==> src/rtl/nqueen_pkg.sv <==
// Shared types and helpers for the N-queens backtracking engine.
package nqueen_pkg;

  localparam int MAX_N = 16;

  typedef enum logic [2:0] {
    IDLE,
    CHECK,
    ADVANCE,
    BACKTRACK,
    EMIT,
    DONE
  } state_t;

  function automatic int row_width(input int n);
    return (n > 1) ? $clog2(n) : 1;
  endfunction

endpackage

==> src/rtl/nqueen_conflict_check.sv <==
// Combinational attack test between two queens: same column or same diagonal.
module nqueen_conflict_check #(
  parameter int ROW_W = 3
) (
  input  logic [ROW_W-1:0] r1,
  input  logic [ROW_W-1:0] c1,
  input  logic [ROW_W-1:0] r2,
  input  logic [ROW_W-1:0] c2,
  output logic             conflict
);

  logic [ROW_W:0] dr;
  logic [ROW_W:0] dc;

  always_comb begin
    dr = (r1 >= r2) ? ({1'b0, r1} - {1'b0, r2}) : ({1'b0, r2} - {1'b0, r1});
    dc = (c1 >= c2) ? ({1'b0, c1} - {1'b0, c2}) : ({1'b0, c2} - {1'b0, c1});
    conflict = (c1 == c2) || (dr == dc);
  end

endmodule

==> src/rtl/nqueen_solver.sv <==
// N-queens backtracking engine streaming solutions as one-hot row beats.
// NQUEEN_FIND_ALL_EN: keep searching after each solution instead of stopping at the first.
//   state     | meaning
//   IDLE      | waiting for start after reset
//   CHECK     | compare col[row] against col[k], k descending to 0
//   ADVANCE   | move queen of current row one column right
//   BACKTRACK | current row exhausted, step back a row
//   EMIT      | stream col[0..N-1] as one-hot beats
//   DONE      | search finished, results held until next start
module nqueen_solver
  import nqueen_pkg::*;
#(
  parameter int N       = 8,
  parameter int COUNT_W = 16
) (
  input  logic                    clk,
  input  logic                    reset,
  input  logic                    start,
  output logic                    busy,
  output logic                    done,
  output logic                    found,
  output logic                    out_valid,
  input  logic                    out_ready,
  output logic [N-1:0]            out_row,
  output logic [row_width(N)-1:0] out_row_idx,
  output logic                    out_last,
  output logic [COUNT_W-1:0]      sol_count
);

  localparam int ROW_W = row_width(N);
  localparam logic [ROW_W-1:0] LAST = ROW_W'(N - 1);

  if (N < 1 || N > MAX_N) begin : g_bad_n
    $error("nqueen_solver: N must be in 1..16");
  end

  state_t           state;
  logic [ROW_W-1:0] row;
  logic [ROW_W-1:0] k;
  logic [ROW_W-1:0] col [N];
  logic [ROW_W-1:0] next_row;
  logic [ROW_W-1:0] next_idx;
  logic             conflict;

  assign next_row = row + 1'b1;
  assign next_idx = out_row_idx + 1'b1;

  nqueen_conflict_check #(.ROW_W(ROW_W)) u_check (
    .r1       (row),
    .c1       (col[row]),
    .r2       (k),
    .c2       (col[k]),
    .conflict (conflict)
  );

  always_ff @(posedge clk) begin
    if (reset) begin
      state       <= IDLE;
      row         <= '0;
      k           <= '0;
      for (int i = 0; i < N; i++) col[i] <= '0;
      busy        <= 1'b0;
      done        <= 1'b0;
      found       <= 1'b0;
      out_valid   <= 1'b0;
      out_row     <= '0;
      out_row_idx <= '0;
      out_last    <= 1'b0;
      sol_count   <= '0;
    end else begin
      case (state)
        IDLE, DONE: begin
          if (start) begin
            row       <= '0;
            col[0]    <= '0;
            k         <= '0;
            sol_count <= '0;
            found     <= 1'b0;
            done      <= 1'b0;
            busy      <= 1'b1;
            state     <= CHECK;
          end
        end
        CHECK: begin
          // row 0 has nothing above it; otherwise k walks down to 0
          if (row != '0 && conflict) begin
            state <= ADVANCE;
          end else if (row == '0 || k == '0) begin
            if (row == LAST) begin
              state <= EMIT;
            end else begin
              row           <= next_row;
              col[next_row] <= '0;
              k             <= row;
            end
          end else begin
            k <= k - 1'b1;
          end
        end
        ADVANCE: begin
          if (col[row] != LAST) begin
            col[row] <= col[row] + 1'b1;
            k        <= row - 1'b1;
            state    <= CHECK;
          end else begin
            state <= BACKTRACK;
          end
        end
        BACKTRACK: begin
          if (row == '0) begin
            state <= DONE;
            done  <= 1'b1;
            busy  <= 1'b0;
          end else begin
            row   <= row - 1'b1;
            state <= ADVANCE;
          end
        end
        EMIT: begin
          if (!out_valid) begin
            out_valid   <= 1'b1;
            out_row     <= N'(1) << col[0];
            out_row_idx <= '0;
            out_last    <= (LAST == '0);
          end else if (out_ready) begin
            if (out_last) begin
              out_valid   <= 1'b0;
              out_row     <= '0;
              out_row_idx <= '0;
              out_last    <= 1'b0;
              found       <= 1'b1;
              if (sol_count != '1) sol_count <= sol_count + 1'b1;
`ifdef NQUEEN_FIND_ALL_EN
              state       <= ADVANCE;
`else
              state       <= DONE;
              done        <= 1'b1;
              busy        <= 1'b0;
`endif
            end else begin
              out_row     <= N'(1) << col[next_idx];
              out_row_idx <= next_idx;
              out_last    <= (next_idx == LAST);
            end
          end
        end
        default: state <= IDLE;
      endcase
    end
  end

endmodule

==> config.mk <==
export PLATFORM = asap7
export DESIGN_NAME = nqueen_solver
export DESIGN_NICKNAME = d
export VERILOG_FILES = /design/src/rtl/nqueen_pkg.sv /design/src/rtl/nqueen_conflict_check.sv /design/src/rtl/nqueen_solver.sv
export SDC_FILE = /design/constraint.sdc
export NUM_CORES = 1
export LEC_CHECK = 0
export ABC_AREA = 0
export BUFFER_PORTS_ARGS = -buffer_cell BUFx4_ASAP7_75t_R
export CORE_MARGIN = 1
export CORE_UTILIZATION = 45
export CORNER = BC
export DETAILED_ROUTE_END_ITERATION = 6
export GPL_ROUTABILITY_DRIVEN = 0
export PLACE_DENSITY = 0.69
export SLEW_MARGIN = 20
export SYNTH_ARGS = -nofsm -noshare
export SYNTH_HDL_FRONTEND = slang
export SYNTH_SLANG_ARGS = --single-unit
==> constraint.sdc <==
# times in ps, capacitances in fF
create_clock -name clk -period 510 [get_ports clk]
set_clock_uncertainty 10 [all_clocks]
set_input_delay 25.5 -clock clk [delete_from_list [all_inputs] [get_ports clk]]
set_output_delay 25.5 -clock clk [all_outputs]
set_load 1 [all_outputs]
==> results of run 1 <==
metal layers:
| metal | part of all wire | up-vias | track usage |
|---|---|---|---|
| M4 | 0.095 | 50 | 0.0265 |
| M6 | 0 | 0 | 0 |
| M7 | 0 | - | 0 |
| M3 | 0.50 | 379 | 0.186 |
| M5 | 0.022 | 0 | 0.0191 |
| M2 | 0.38 | 3104 | 0.209 |
| M1 | - | 2243 | - |
critical path: stages (launching register included):
cell and delay, ps:
DFFHQNx1 84, NAND2x1 10, OA211x2 30, OR3x1 24, AND2x2 25, AND2x2 22, FAx1 26, INVx1 8
OR3x1 24, NAND3x1 12, AO221x1 40, AOI211x1 59, OR3x1 39, AO32x1 24
where the power goes:
group / switching [W] / total [W] / internal [W]
logic: 0.000324 / 0.000603 / 0.000279
clock network: 0.0000867 / 0.000179 / 0.0000920
registers: 0.0000470 / 0.000310 / 0.000262
total: 0.000457 / 0.00109 / 0.000633
flip-flops by register name, summed over array words and instances (netlist names), named ones only:
name         cells
done             1
out_row_idx      3
col             24
state            3
out_row          8
k                3
busy             1
sol_count       16
found            1
row              3
out_valid        1
out_last         1
cells in the mapped netlist (all sizes together):
master,instances,area share
INV,96,0.057
FA,2,0.0056
OA22,1,0.0020
AO32,12,0.019
AO33,6,0.012
AO22,1,0.0018
AOI21,9,0.014
OR2,16,0.019
AO21,35,0.042
OR3,45,0.054
BUF,35,0.042
XOR2,1,0.0022
NOR2,19,0.023
AND2,36,0.043
AO211,2,0.0064
MAJ,1,0.0018
AND4,6,0.0084
OR4,17,0.024
OAI22,1,0.0020
NAND2,67,0.080
NAND3,1,0.0022
AOI211,8,0.019
AOI22,1,0.0020
DFFHQN,71,0.28
OA21,35,0.049
OA211,43,0.069
AO221,7,0.014
AND3,33,0.039
XNOR2,17,0.037
OA33,4,0.0080
NOR3,2,0.0044
OAI21,7,0.011
AO31,1,0.0032
repair_timing:
item,in CTS,in global routing
endpoints found under the hold margin,3,1
hold buffers,1,1
setup buffers,0,0
logic make-up after synthesis:
group,Yosys count,share of synthesized area
simple gates,242,0.297
compound gates,173,0.274
buf+inv,131,0.0994
flops,71,0.283
xor+xnor,18,0.0394
fa+ha+maj,3,0.00737
worst paths after layout:
check	end	slack, ps
max reg2reg	col[6][1]	66
min reg2reg	out_row[2]	35
max	col[6][1]	66
min	busy	6
through the flow:
| step | total power (W) | instance area [sq um] |
|---|---|---|
| 2_1_floorplan | 0.000876 | 73.2 |
| 6_report | 0.00109 | 79.0 |
| 4_1_cts | 0.00109 | 78.9 |
| 5_1_grt | 0.00112 | 79.0 |
| 3_5_place_dp | 0.000913 | 76.7 |
| 3_3_place_gp | 0.000907 | 76.7 |
final cells by class:
class | count | area share
Sequential cell | 71 | 0.262
Tap cell | 92 | 0.0340
Multi-Input combinational cell | 436 | 0.573
Inverter | 96 | 0.0532
Clock inverter | 4 | 0.00499
Clock buffer | 12 | 0.0216
Timing Repair Buffer | 41 | 0.0515
==> qor.yml, run 1 <==
drt:
  drt_wl_total_um: 1620
  num_vias: 5776
  ant_nets: 0
  m2_length_um: 621
  drc_errors: 0
  dr.pass1.iters: 4
  drt_iter0_drc: 181
  wire_per_inst_um: 2.15
  m3_length_um: 806
  vias_per_cell: 7.68
  wl_m4_um: 153
cts:
  clk_latency_ps: 49
  htreeDepth: 3
  cts_tree: "done"
  root_buffer: "BUFx4"
  cts_resized: 0
  numCtsBuffers: 9
  clk_path_buf_depth: 2
  cts.clk_slew.worst_paths_ps: 19
  numClockSinks: 71
synth:
  ys_ff_latch: 71
  yosysUniqueCellTypes: 37
  synth_seq_area_share: 0.283
  netlist_instances: 638
  yosys_warnings: 1
  syn_nets: 644
  avgSynthCellArea_sq_um: 0.115
  syn_area_sq_um: 73.2
critical_path:
  startpoint_type: "register"
  crit_fanout: 19
  critPathRequiredTime_ps: 548
  endpoint_kind: "register"
  worstPathArrival_ps: 482
  rr_worst_depth: 13
  critPathKind: "register to register"
final_layout:
  drive_above_1_share: 0.333
  diodes: 0
  instances_no_fill: 752
  fill_cells: 813
  seq_area_sq_um: 20.7
  multiInputGateArea_sq_um: 45.2
  syn2layout_area_growth_pct: 7.89
  mostFrequentLayoutCells: "INVx1, DFFHQNx1, NAND2x1, OR3x1, BUFx4"
  post-route-util: 0.501
  layout_commonest_cell: "INVx1"
  fin_nets: 661
floorplan:
  coreArea_sq_um: 158
  rows: 46
  start_util: 0.464
  die_h_um: 14.8
  dieWidth_um: 14.8
  num_io_pins: 36
  dieArea_sq_um: 218
global_routing:
  first_global_vias: 5188
  track_usage: 0.0911
  grt_pass1_wl_um: 2520
  overflow: 0
  grt_max_degree: 33
placement:
  dp_hpwl_um: 1210
  dp.cells: 734
  dpl_worst_slack_ps: 66.7
  io_buffer_count: 35
timing:
  finalHoldViolCount: 0
  max_freq_ghz: 2.25
  period_minus_slack_ps: 444
  tns_ps: 0
  tightest_slew_ps: 147
  finalCritPeriodShare: 0.870
  setup_viol: 0
  fin_hold_ws_ps: 5.99
  slew_headroom: 0.542
  slew_violations: 0
  setup_slack_ps: 66.2
  rsz0062_at_grt: "false"
power:
  p_per_area_mw_per_mm2: 13800
  power.leakage_nw: 54.1
  ir_drop_v: 0.00299
status:
  status: "finished clean"
min_path:
  min_path_cells: 3
  min-delay-path-class: "input pin to register"
  min_from: "start"
flow_run:
  max-cap-violations: 0
Note: power is estimated with default switching activity, not from simulation.
==> run 2, diff against run 1 <==
Settings changed: GPL_TIMING_DRIVEN from default to 0.
==> run 2 against run 1 <==
Register-to-register slack better by 46 ps. Maximum frequency increased by 12%. Sequential share of layout area decreased by 0.88 points. Flip-flop and latch count unchanged. Die area unchanged. Routed wire length increased by 2.9%. Sequential power decreased by 8.4%. Utilization is 1.7 points higher. Final area increased by 3.5%. Clock-buffer cell count unchanged. Largest power group unchanged. Highest routed layer unchanged.
==> qor.yml, run 2 (same netlist as run 1, synthesis figures left out) <==
cts:
  postCtsHoldBufs: 0  # was 1
  clk_path_buf_depth: 2  # unchanged
  clk_latency_ps: 48  # was 49 ps
  numClockSinks: 71  # unchanged
  post-cts-setup-buffers: 0  # unchanged
  cts_tree: "done"  # unchanged
  root_buffer: "BUFx4"  # unchanged
  cts.clk_slew.worst_paths_ps: 19  # about the same
  numCtsBuffers: 9  # unchanged
  cts_resized: 0  # unchanged
  htreeDepth: 3  # unchanged
drt:
  drt_wl_total_um: 1660  # was 1620 um
  wire_per_inst_um: 2.13  # was 2.15 um
  vias_per_cell: 7.57  # was 7.68
  dr.pass1.iters: 4  # unchanged
  num_vias: 5911  # was 5776
  ant_nets: 0  # unchanged
  drt_iter0_drc: 231  # was 181
  drc_errors: 0  # unchanged
final_layout:
  layout_commonest_cell: "INVx1"  # unchanged
  post-route-util: 0.519  # was 0.501
  fin_nets: 690  # was 661
  syn2layout_area_growth_pct: 11.7  # was 7.89%
  diodes: 0  # unchanged
  largest_register: "col"  # unchanged
  largest_reg_flops: 24  # unchanged
  drive_above_1_share: 0.361  # was 0.333
  instances_no_fill: 781  # was 752
  mostFrequentLayoutCells: "INVx1, DFFHQNx1, NAND2x1, OR3x1, BUFx4"  # unchanged
  reg_top3: "col x24, sol_count x16, out_row x8"  # unchanged
timing:
  period_minus_slack_ps: 398  # was 444 ps
  fin_hold_ws_ps: 7.05  # was 5.99 ps
  slew_violations: 0  # unchanged
  tightest_slew_ps: 61.4  # was 147 ps
  tns_ps: 0  # unchanged
  finalCritPeriodShare: 0.780  # was 0.870
  max_freq_ghz: 2.51  # was 2.25 GHz
  rsz0062_at_grt: "false"  # unchanged
  finalHoldViolCount: 0  # unchanged
  slew_headroom: 0.808  # was 0.542
  setup_viol: 0  # unchanged
critical_path:
  crit_fanout: 10  # was 19
  crit_path_max_incr_delay_ps: 51  # was 84 ps
  critPathKind: "register to register"  # unchanged
  path_cells: "INVx1, OA211x2, OR3x1, AND2x2, AND2x2, FAx1, INVx1, OR3x1, NAND3x1, AO221x1, BUFx6f, AOI211x1, BUFx6f, AO21x1, AO32x1"  # was NAND2x1, OA211x2, OR3x1, AND2x2, AND2x2, FAx1, INVx1, OR3x1, NAND3x1, AO221x1, AOI211x1, OR3x1, AO32x1
  critPathRequiredTime_ps: 547  # was 548 ps
  startpoint_type: "register"  # unchanged
  slowest_stage: "DFFHQNx1"  # unchanged
  endpoint_kind: "register"  # unchanged
  worstPathArrival_ps: 435  # was 482 ps
power:
  p_per_area_mw_per_mm2: 14100  # was 13800 mW/mm^2
  p_total_w: 0.00115  # was 0.00109 W
  ir_drop_v: 0.00343  # was 0.00299 V
  power.leakage_nw: 57.6  # was 54.1 nW
floorplan:
  dieWidth_um: 14.8  # unchanged
  coreArea_sq_um: 158  # unchanged
  die_h_um: 14.8  # unchanged
  num_io_pins: 36  # unchanged
  start_util: 0.464  # unchanged
  dieArea_sq_um: 218  # unchanged
  rows: 46  # unchanged
global_routing:
  grt_max_degree: 14  # was 33
  overflow: 0  # unchanged
  grt_pass1_wl_um: 2630  # was 2520 um
  track_usage: 0.0943  # was 0.0911
  first_global_vias: 5304  # was 5188
min_path:
  min-delay-path-class: "input pin to register"  # unchanged
  min_from: "start"  # unchanged
placement:
  dp_hpwl_um: 1260  # was 1210 um
  io_buffer_count: 35  # unchanged
  dp.cells: 765  # was 734
status:
  status: "finished clean"  # unchanged
flow_run:
  max-cap-violations: 0  # unchanged
## run 2: routing by layer
layer	GRT usage	routed length, um
M3	0.189	825
M5	0.0176	38
M7	0	0
M6	0	0
M4	0.0293	161
M2	0.221	639
## run 2: power breakdown
group | switching [W] | internal (W)
combinational | 0.000363 | 0.000314
sequential | 0.0000219 | 0.000262
clock | 0.0000866 | 0.000104
total | 0.000472 | 0.000681
## run 2: final timing paths
path / endpoint / slack, ps / depth (start not counted)
worst max-delay path: col[4][0] / 112 / 15
worst min-delay path: busy / 7 / 3
worst max register to register: col[4][0] / 112 / 15
worst min register to register: out_row[7] / 36 / 2
## run 2: metrics by stage
| step | setup WS (ps) | instance area, sq um |
|---|---|---|
| finish | 112 | 81.7 |
| global route | 99.0 | 81.7 |
| CTS | 116 | 81.7 |
| detailed placement | 114 | 79.4 |
| global placement | 113 | 79.4 |
| floorplan | 142 | 73.2 |
## run 2: layout make-up
| class | count | area (sq um) |
|---|---|---|
| fill | 837 | 75.9 |
| clock inverter | 4 | 0.365 |
| clock buffer | 12 | 1.91 |
| sequential | 71 | 20.7 |
| inverter | 96 | 4.20 |
| timing repair buffer | 35 | 3.57 |
| tap | 92 | 2.68 |
| buffer | 35 | 3.08 |
| multi-input combinational | 436 | 45.2 |
## run 2: worst max-delay path, delay by kind of cell (launching register included)
family	cells	cell delay, ps
AOI/OAI and AO/OA	5	125
adders and majority gates	1	26
buffers and inverters	4	67
DFF	1	51
and+or+nand+nor	5	110
==> run 3, diff against run 2 <==
Clock period 510 ps to 400 ps, I/O delays scaled along.
==> run 3 against run 2 <==
Final area increased by 0.21%. Critical path type unchanged. Combinational power increased by 28%. Largest power group unchanged. Clock-buffer cell count unchanged.
==> qor.yml, run 3 (same netlist as run 1, synthesis figures left out) <==
critical_path:
  reg2reg_slack_ps: 11  # was 112 ps
  reg2reg_to: "col[4][0]"  # unchanged
  crit_fanout: 10  # unchanged
  startpoint_type: "register"  # unchanged
  crit_path_max_incr_delay_ps: 39  # was 51 ps
  slowest_stage: "DFFHQNx1"  # unchanged
  critPathKind: "register to register"  # unchanged
  worstPathArrival_ps: 426  # was 435 ps
  endpoint_kind: "register"  # unchanged
  rr_worst_depth: 16  # was 15
  crit_top_cell: "BUFx6f"
  critPathRequiredTime_ps: 437  # was 547 ps
  path_cells: "BUFx6f, BUFx12f, OA211x2, OR3x1, AND2x2, AND2x2, FAx1, INVx1, OR3x1, NAND3x1, AO221x1, BUFx6f, AOI211x1, BUFx6f, AO21x1, AO32x1"  # was INVx1, OA211x2, OR3x1, AND2x2, AND2x2, FAx1, INVx1, OR3x1, NAND3x1, AO221x1, BUFx6f, AOI211x1, BUFx6f, AO21x1, AO32x1
floorplan:
  rows: 46  # unchanged
  dieWidth_um: 14.8  # unchanged
  num_io_pins: 36  # unchanged
  die_h_um: 14.8  # unchanged
  start_util: 0.464  # unchanged
  coreArea_sq_um: 158  # unchanged
  dieArea_sq_um: 218  # unchanged
flow_run:
  max-cap-violations: 0  # unchanged
final_layout:
  diodes: 0  # unchanged
  drive_above_1_share: 0.365  # was 0.361
  largest_reg_flops: 24  # unchanged
  fill_cells: 837  # unchanged
  layout_commonest_cell: "INVx1"  # unchanged
  largest_register: "col"  # unchanged
  syn2layout_area_growth_pct: 11.9  # was 11.7%
  reg_top3: "col x24, sol_count x16, out_row x8"  # unchanged
  fin_nets: 692  # was 690
  mostFrequentLayoutCells: "INVx1, DFFHQNx1, NAND2x1, OR3x1, BUFx4"  # unchanged
drt:
  wire_per_inst_um: 2.14  # was 2.13 um
  dr.pass1.iters: 4  # unchanged
  drt_wl_total_um: 1680  # was 1660 um
  m3_length_um: 828  # was 825 um
  ant_nets: 0  # unchanged
  num_vias: 5973  # was 5911
  drt_iter0_drc: 243  # was 231
  drc_errors: 0  # unchanged
  m2_length_um: 656  # was 639 um
  vias_per_cell: 7.63  # was 7.57
  wl_m4_um: 153  # was 161 um
min_path:
  min_from: "reset"  # was start
  holdPathEnd: "col[3][0]"  # was busy
  min-delay-path-class: "input pin to register"  # unchanged
  min_path_cells: 4  # was 3
cts:
  cts_tree: "done"  # unchanged
  clk_path_buf_depth: 2  # unchanged
  clk_latency_ps: 48  # about the same
  numClockSinks: 71  # unchanged
  htreeDepth: 3  # unchanged
  numCtsBuffers: 9  # unchanged
  cts.clk_slew.worst_paths_ps: 19  # about the same
  root_buffer: "BUFx4"  # unchanged
timing:
  tns_ps: 0  # unchanged
  slew_headroom: 0.807  # was 0.808
  setup_viol: 0  # unchanged
  period_minus_slack_ps: 389  # was 398 ps
  max_freq_ghz: 2.57  # was 2.51 GHz
  finalHoldViolCount: 0  # unchanged
  slew_violations: 0  # unchanged
  rsz0062_at_grt: "false"  # unchanged
  finalCritPeriodShare: 0.972  # was 0.780
  setup_slack_ps: 11.2  # was 112 ps
  tightest_slew_ps: 61.7  # was 61.4 ps
global_routing:
  busiest_layer: "M2"  # unchanged
  m4_usage: 0.0293  # unchanged
  grt_pass1_wl_um: 2630  # unchanged
  first_global_vias: 5304  # unchanged
  grt_max_degree: 14  # unchanged
  track_usage: 0.0943  # unchanged
  overflow: 0  # unchanged
  use_m2: 0.221  # unchanged
  grt_use_m3: 0.189  # unchanged
status:
  status: "finished clean"  # unchanged
placement:
  dpl_worst_slack_ps: 3.54  # was 114 ps
  dp_hpwl_um: 1260  # unchanged
  io_buffer_count: 35  # unchanged
power:
  power.leakage_nw: 57.8  # was 57.6 nW
  ir_drop_v: 0.00437  # was 0.00343 V
  p_per_area_mw_per_mm2: 18000  # was 14100 mW/mm^2
-- run 3: changes by cell type in the layout (fill, tap and decap cells not counted) --
cell / change
BUFx3: +1
DFFHQNx2: +1
DFFHQNx1: -1
BUFx2: +1
-- run 3: per-layer routing --
| layer | up-vias | part of all wire |
|---|---|---|
| M3 | 397 | 0.49 |
| M7 | - | 0 |
| M6 | 0 | 0 |
| M2 | 3228 | 0.39 |
| M4 | 43 | 0.091 |
| M5 | 0 | 0.022 |
| M1 | 2305 | - |
-- run 3: power by group --
part           internal [W]  leakage, nW  switching [W]
clock              0.000133         1.96       0.000111
sequential         0.000334         11.7      0.0000279
combinational      0.000404         44.1       0.000465
-- run 3: what timing repair did --
item | in CTS | in global routing
endpoints found under the hold margin | 0 | 1
setup buffers | 0 | 1
gates resized for setup | 0 | 1
setup endpoints to repair | 0 | 10
hold buffers | 0 | 1
-- run 3: stage by stage --
stage          instances  instance area, sq um  utilization  hold WS [ps]  power [W]
6_report             783                  81.9        0.520          3.87    0.00148
5_1_grt              783                  81.9        0.520          3.47    0.00152
4_1_cts              781                  81.7        0.519        0.0343    0.00147
3_5_place_dp         765                  79.4        0.504          35.4    0.00123
3_3_place_gp         765                  79.4        0.504          35.0    0.00122
2_1_floorplan        638                  73.2            -          30.9    0.00112
-- run 3: worst max-delay path by stage --
stage               startpoint   endpoint  slack (ps)
finish                register  col[4][0]          11
global route          register  col[6][2]         0.3
CTS                   register  col[4][0]           6
detailed placement    register  col[4][0]           4
global placement      register  col[4][0]           3
floorplan             register  col[4][0]          32
-- run 3: cell type report --
type,instances,area [sq um],area share
plain buffers,35,3.08,0.0376
inverters,96,4.20,0.0513
clock inverters,4,0.365,0.00445
flip-flops and latches,71,20.7,0.253
clock buffers,12,1.91,0.0233
well taps,92,2.68,0.0328
multi-input cells,436,45.2,0.552
repair buffers,37,3.73,0.0456
-- run 3: worst max-delay path, delay by kind of cell, from the launching register on --
| kind | cells | cell delay, ps |
|---|---|---|
| AO/OA/AOI/OAI | 5 | 113 |
| AND/OR/NAND/NOR | 5 | 110 |
| buffers and inverters | 5 | 81 |
| flip-flops | 1 | 39 |
| adder cells (fa/ha/maj) | 1 | 26 |
